===== config.mk =====
export PLATFORM = asap7
export DESIGN_NAME = plab2_proc_tagged_regfile
export DESIGN_NICKNAME = d
export VERILOG_FILES = /design/src/rtl/plab2_proc_tagged_regfile.sv
export SDC_FILE = /design/constraint.sdc
export NUM_CORES = 2
export LEC_CHECK = 0
export BUFFER_PORTS_ARGS = -buffer_cell BUFx2_ASAP7_75t_R
export CAP_MARGIN = 5
export CORE_MARGIN = 2
export CORE_UTILIZATION = 64
export CORNER = BC
export CTS_CLUSTER_DIAMETER = 20
export DETAILED_ROUTE_END_ITERATION = 16
export PLACE_DENSITY = 0.83
export SLEW_MARGIN = 20
export SYNTH_ARGS = -nofsm -noshare
export SYNTH_HDL_FRONTEND = slang
export SYNTH_SLANG_ARGS = --single-unit

===== constraint.sdc =====
# times in ps, capacitances in fF
create_clock -name clk -period 2780 [get_ports clk]
set_input_delay 556 -clock clk [delete_from_list [all_inputs] [get_ports clk]]
set_output_delay 556 -clock clk [all_outputs]
set_load 2 [all_outputs]

===== src/rtl/plab2_proc_tagged_regfile.sv =====
// plab2_proc_tagged_regfile
// Domain-tagged N-read / 1-write register file. Each entry remembers the
// security domain that wrote it, domain-0 readers never see domain-1 data, and
// a scrub FSM walks the array clearing every domain-1 entry.
module plab2_proc_tagged_regfile #(
  parameter int p_nbits      = 32,
  parameter int p_nregs      = 32,
  parameter int p_nrports    = 2,
  parameter int p_bypass     = 1,
  parameter int p_zero_reg   = 1,
  parameter int p_auto_scrub = 1,
  localparam int AW          = $clog2(p_nregs)
) (
  input  logic                           clk,
  input  logic                           reset,
  input  logic                           domain,
  input  logic [p_nrports*AW-1:0]        read_addr,
  output logic [p_nrports*p_nbits-1:0]   read_data,
  output logic [p_nrports-1:0]           read_tag,
  input  logic                           write_en,
  input  logic [AW-1:0]                  write_addr,
  input  logic [p_nbits-1:0]             write_data,
  input  logic                           scrub_req,
  output logic                           scrub_busy,
  output logic                           scrub_done
);

  localparam logic [0:0]    S_IDLE  = 1'b0;
  localparam logic [0:0]    S_SCRUB = 1'b1;
  localparam logic [AW-1:0] LAST_IDX = AW'(p_nregs - 1);

  logic [p_nbits-1:0] data_q [p_nregs];
  logic [p_nregs-1:0] tag_q;

  logic [0:0]    state_q, state_d;
  logic [AW-1:0] idx_q, idx_d;
  logic          done_q, done_d;
  logic          prev_dom_q;

  logic          wr_ok;
  logic          scrub_start;

  // Addresses beyond the last entry are neither readable nor writable.
  function automatic logic in_range(input logic [AW-1:0] a);
    return (32'(a) < 32'(p_nregs));
  endfunction

  assign wr_ok = write_en && in_range(write_addr) &&
                 !((p_zero_reg != 0) && (write_addr == '0));

  // A falling domain edge (secure -> normal) kicks off a scrub when enabled.
  assign scrub_start = scrub_req ||
                       ((p_auto_scrub != 0) && prev_dom_q && !domain);

  assign scrub_busy = (state_q == S_SCRUB);
  assign scrub_done = done_q;

  // Entry storage: a write to the entry being scrubbed takes precedence.
  always_ff @(posedge clk or posedge reset) begin
    if (reset) begin
      for (int i = 0; i < p_nregs; i++) begin
        data_q[i] <= '0;
        tag_q[i]  <= 1'b0;
      end
    end else begin
      for (int i = 0; i < p_nregs; i++) begin
        if (wr_ok && (write_addr == AW'(i))) begin
          data_q[i] <= write_data;
          tag_q[i]  <= domain;
        end else if ((state_q == S_SCRUB) && (idx_q == AW'(i)) && tag_q[i]) begin
          data_q[i] <= '0;
          tag_q[i]  <= 1'b0;
        end
      end
    end
  end

  // Scrub FSM next-state: one entry per cycle, requests ignored while busy.
  always_comb begin
    state_d = state_q;
    idx_d   = idx_q;
    done_d  = 1'b0;
    case (state_q)
      S_IDLE: begin
        if (scrub_start) begin
          state_d = S_SCRUB;
          idx_d   = '0;
        end
      end
      S_SCRUB: begin
        if (idx_q == LAST_IDX) begin
          state_d = S_IDLE;
          done_d  = 1'b1;
        end else begin
          idx_d = idx_q + 1'b1;
        end
      end
      default: state_d = S_IDLE;
    endcase
  end

  // Scrub FSM state, index, done pulse and previous-domain tracking.
  always_ff @(posedge clk or posedge reset) begin
    if (reset) begin
      state_q    <= S_IDLE;
      idx_q      <= '0;
      done_q     <= 1'b0;
      prev_dom_q <= 1'b0;
    end else begin
      state_q    <= state_d;
      idx_q      <= idx_d;
      done_q     <= done_d;
      prev_dom_q <= domain;
    end
  end

  // Read ports: zero register, range check, bypass, storage, then domain mask.
  always_comb begin
    read_data = '0;
    read_tag  = '0;
    for (int p = 0; p < p_nrports; p++) begin : g_rd
      logic [AW-1:0]      ra;
      logic [p_nbits-1:0] sel_d;
      logic               sel_t;
      ra    = read_addr[p*AW +: AW];
      sel_d = '0;
      sel_t = 1'b0;
      if ((p_zero_reg != 0) && (ra == '0)) begin
        sel_d = '0;
        sel_t = 1'b0;
      end else if (!in_range(ra)) begin
        sel_d = '0;
        sel_t = 1'b0;
      end else if ((p_bypass != 0) && write_en && (write_addr == ra)) begin
        sel_d = write_data;
        sel_t = domain;
      end else begin
        sel_d = data_q[ra];
        sel_t = tag_q[ra];
      end
      if (sel_t && !domain) begin
        sel_d = '0;
      end
      read_data[p*p_nbits +: p_nbits] = sel_d;
      read_tag[p]                     = sel_t;
    end
  end

endmodule


==> metrics.md <==
| Metric | Value |
|---|---|
| P_sw | 0.659 mW |
| Crit path DAT | 1134 ps |
| Filler cells | 7222 |
| Critical Path Source Type | primary input |
| Switching share of power | 34.8% |
| FMAX | 592 MHz |
| Drt pass-1 iters | 6 |
| Largest net degree at the start of global routing | 136 |
| Internal power | 1.23 mW |
| RSZ-0062 raised after global routing | no |
| Cell Rows | 141 |
| Synth Warn # | 1 |
| Min Clock Period, post-route | 1690 ps |
| Maximum buffer depth of the clock tree | 3 |
| Initial DRC count | 3098 |
| Slowest stage delay, CP | 51 ps |
| Final setup viols | 0 |
| Syn avg cell area | 0.135 um^2 |
| Final instance area | 981 um^2 |
| Synth unique cells | 34 |
| Vias | 77.5k |
| M2 Wirelength | 7290 um |
| Total die area | 0.00178 mm^2 |
| Pins Over Slew Limit | 0 |
| DR WL M3 | 14100 um |
| Count leader, synth | INVx1 |
| Critical setup path kind | in -> out |
| CP Data Required Time | 2224 ps |
| Die Ht | 42.2 um |
| CTS root buf | BUFx8 |
| Crit-path cells | BUFx8 > BUFx6f > BUFx16f > BUFx3 > BUFx3 > BUFx6f > BUFx16f > OA211x2 > OA21x2 > OR4x1 > AO32x1 > OA211x2 > BUFx2 |
| Mapped Cells | 6920 |
| I/O Pins | 120 |
| DP Wirelength | 16500 um |
| Mean routed wirelength per cell | 3.92 um |
| Most area-hungry cell type in the Yosys netlist | DFFASRHQNx1 |
| Clock share of power | 23.3% |
| Maximum vdd ir drop | 1.68 mV |
| Tightest Pin Transition | 308 ps |
| Nature of the critical path endpoint | output port |
| M4 Routed Length | 7890 um |
| Mapped cell area | 936 um^2 |
| Placement Cell Area | 953 um^2 |
| Slew HR | 3.70% |
| Seq/Total Area, Yosys | 41.7% |
| Antenna cells | 0 |
| Flops & latches, synth | 1031 |
| CTS tree | done |
| Share of cells above drive strength 1 | 21.1% |
| WL final | 30900 um |
| Final antenna-violating net count | 0 |
| Vias in the first global route | 65.1k |
| CTS sink count | 1031 |
| Crit path buffers/inverters | 8 |
| Hold Path Class | reg -> reg |
| Placer Congestion | 0.618 |
| Synth-to-Final Area Change | 4.73% |
| Total congestion overflow | 0 |
| CP delay by family, top | buffers and inverters |
| Commonest cells in the netlist | INVx1 (1065), DFFASRHQNx1 (1031), AO22x1 (891) |
| Slowest stage cell, crit path | BUFx3 |
| FFs w/ async S/R, synth | 100% |
| Logic pwr share | 33.5% |
| Hold_buf cts | 0 |
| First-pass GRT wire length | 42800 um |
| CTS buffer count | 53 |
| Fin Hold WS | 47.1 ps |
| Fin. Hold Viols | 0 |
| Mean number of vias per cell | 9.84 |
| Core ar. | 0.00145 mm^2 |
| Clk slew on worst S/H paths | 16 ps |
| Final period util | 60.8% |
| CTS resizes | 0 |
| Status | complete, no violations |
| Worst-Skew Late Latency | 91 ps |
| Fin Setup TNS | 0 ps |
| Post-CTS setup buffer count | 0 |
| CTS H-Tree Depth | 2 |
| Flop pwr share | 43.2% |
| I/O Buffers | 119 |
| # nets final | 7530 |
| PwrDens | 1930 mW/mm^2 |
| DR top layer | M7 |
| Setup Skew | 12.1 ps |
| Leakage | 446 nW |
| Starting density of the core | 64.4% |
| Synth top area share | 41.7% |
| Post-synth top flop | DFFASRHQNx1 |
| Drc violations | 0 |
| Number of max-cap violations | 0 |
| Worst Path Max Fanout | 80 |
| Synth top area cells | DFFASRHQNx1 (42%), AO22x1 (12%), OA211x2 (10%), NAND2x1 (6.8%), BUFx2 (5.1%) |
| Die Width | 42.2 um |
| GRT Total Usage | 19.7% |
-- metrics by stage --
stage / utilization (%) / setup WS [ps] / power [mW] / cells
finish: 67.5 / 1090 / 1.89 / 7875
global route: 67.5 / 1122 / 1.93 / 7875
CTS: 67.2 / 1145 / 1.87 / 7860
detailed placement: 65.6 / 1146 / 1.44 / 7761
global placement: 65.5 / 1144 / 1.43 / 7759
floorplan: - / 228 / 1.38 / 7950
-- worst reg2reg max path, stage by stage (launching register included) --
cell         delay, ps
DFFASRHQNx1         67
INVx2               27
NAND2x1             18
OR3x1               31
OR3x1               22
AND2x2              54
AO22x1              66
-- sequential cells by signal, indices dropped and copies added, names as in the netlist --
name,flops
data_q,992
idx_q,5
prev_dom_q,1
scrub_busy,1
scrub_done,1
tag_q,31
-- routing by layer --
layer | vias to the layer above | track usage, %
M1 | 24520 | -
M2 | 40449 | 42.7
M3 | 11006 | 38.0
M4 | 1339 | 11.7
M5 | 173 | 5.00
M6 | 18 | 0.212
M7 | - | 0.219
-- area by class of cell --
| class | instances | area, um^2 | share of cell area, % |
|---|---|---|---|
| Tap cell | 353 | 10.3 | 1.05 |
| Inverter | 1066 | 46.8 | 4.77 |
| Timing Repair Buffer | 221 | 21.8 | 2.22 |
| Tie cell | 1031 | 45.1 | 4.60 |
| Clock inverter | 15 | 1.81 | 0.184 |
| Clock buffer | 84 | 22.5 | 2.29 |
| Multi-Input combinational cell | 4074 | 442 | 45.0 |
| Sequential cell | 1031 | 391 | 39.9 |
-- cell families (layout without fill, tap and decap cells) --
group / Yosys count / count (layout) / synth area share, %
XOR/XNOR: 8 / 8 / 0.139
AO/OA/AOI/OAI: 2718 / 2718 / 34.2
buffers and inverters: 1814 / 1386 / 11.1
other: 1 / 1031 / 0.00467
AND/OR/NAND/NOR: 1348 / 1348 / 12.9
flip-flops: 1031 / 1031 / 41.7
-- power groups by stage --
stage               Sequential (mW)  Combinational, mW  Clock [mW]
finish                        0.818              0.633       0.441
detailed placement            0.827              0.613           0
global placement              0.824              0.603           0
CTS                           0.817              0.616       0.434
global route                  0.826              0.652       0.450
floorplan                     0.843              0.542           0
-- final timing paths --
| kind | from | end | slack (ps) | cells after the start |
|---|---|---|---|---|
| max | read_addr[0] | read_data[21] | 1090 | 13 |
| min | prev_dom_q$_DFF_PP0_ | idx_q[4]$_DFFE_PP0P_ | 47 | 2 |
| max reg2reg | scrub_busy$_DFF_PP0_ | data_q[562]$_DFFE_PP0P_ | 2483 | 6 |
| min reg2reg | prev_dom_q$_DFF_PP0_ | idx_q[4]$_DFFE_PP0P_ | 47 | 2 |
| max in group asynchronous | reset | data_q[501]$_DFFE_PP0P_ | 1857 | 6 |
| min in group asynchronous | reset | data_q[256]$_DFFE_PP0P_ | 484 | 2 |
-- cell usage in the layout, fill, tap and decap left out, types with 2 or more instances in the layout --
| master | Yosys | routed |
|---|---|---|
| INVx1 | 1065 | 1056 |
| DFFASRHQNx1 | 1031 | 1031 |
| TIEHIx1 | 1 | 1031 |
| AO22x1 | 891 | 891 |
| OA211x2 | 831 | 831 |
| NAND2x1 | 733 | 733 |
| AO21x1 | 444 | 444 |
| OA21x2 | 204 | 204 |
| AO32x1 | 195 | 195 |
| NOR2x1 | 179 | 178 |
| OR4x1 | 145 | 145 |
| AND2x2 | 144 | 144 |
| BUFx2 | 649 | 117 |
| AO221x1 | 66 | 66 |
| BUFx3 | 74 | 64 |
| BUFx16f | 0 | 58 |
| OR2x2 | 56 | 56 |
| AOI211x1 | 55 | 55 |
| OR3x1 | 41 | 41 |
| BUFx6f | 10 | 30 |
| AND3x1 | 29 | 29 |
| AND4x1 | 18 | 18 |
| BUFx8 | 0 | 17 |
| OAI21x1 | 16 | 16 |
| BUFx12 | 0 | 16 |
| INVx2 | 1 | 9 |
| OA33x2 | 9 | 9 |
| XNOR2x2 | 7 | 7 |
| INVx3 | 0 | 7 |
| INVx5 | 0 | 4 |
| AOI21x1 | 3 | 3 |
| OR5x1 | 2 | 2 |
| AO31x2 | 2 | 2 |
| CKINVDCx5p33 | 0 | 2 |
| INVx4 | 0 | 2 |
| BUFx5 | 0 | 2 |
(Power assumes the default switching activity.)
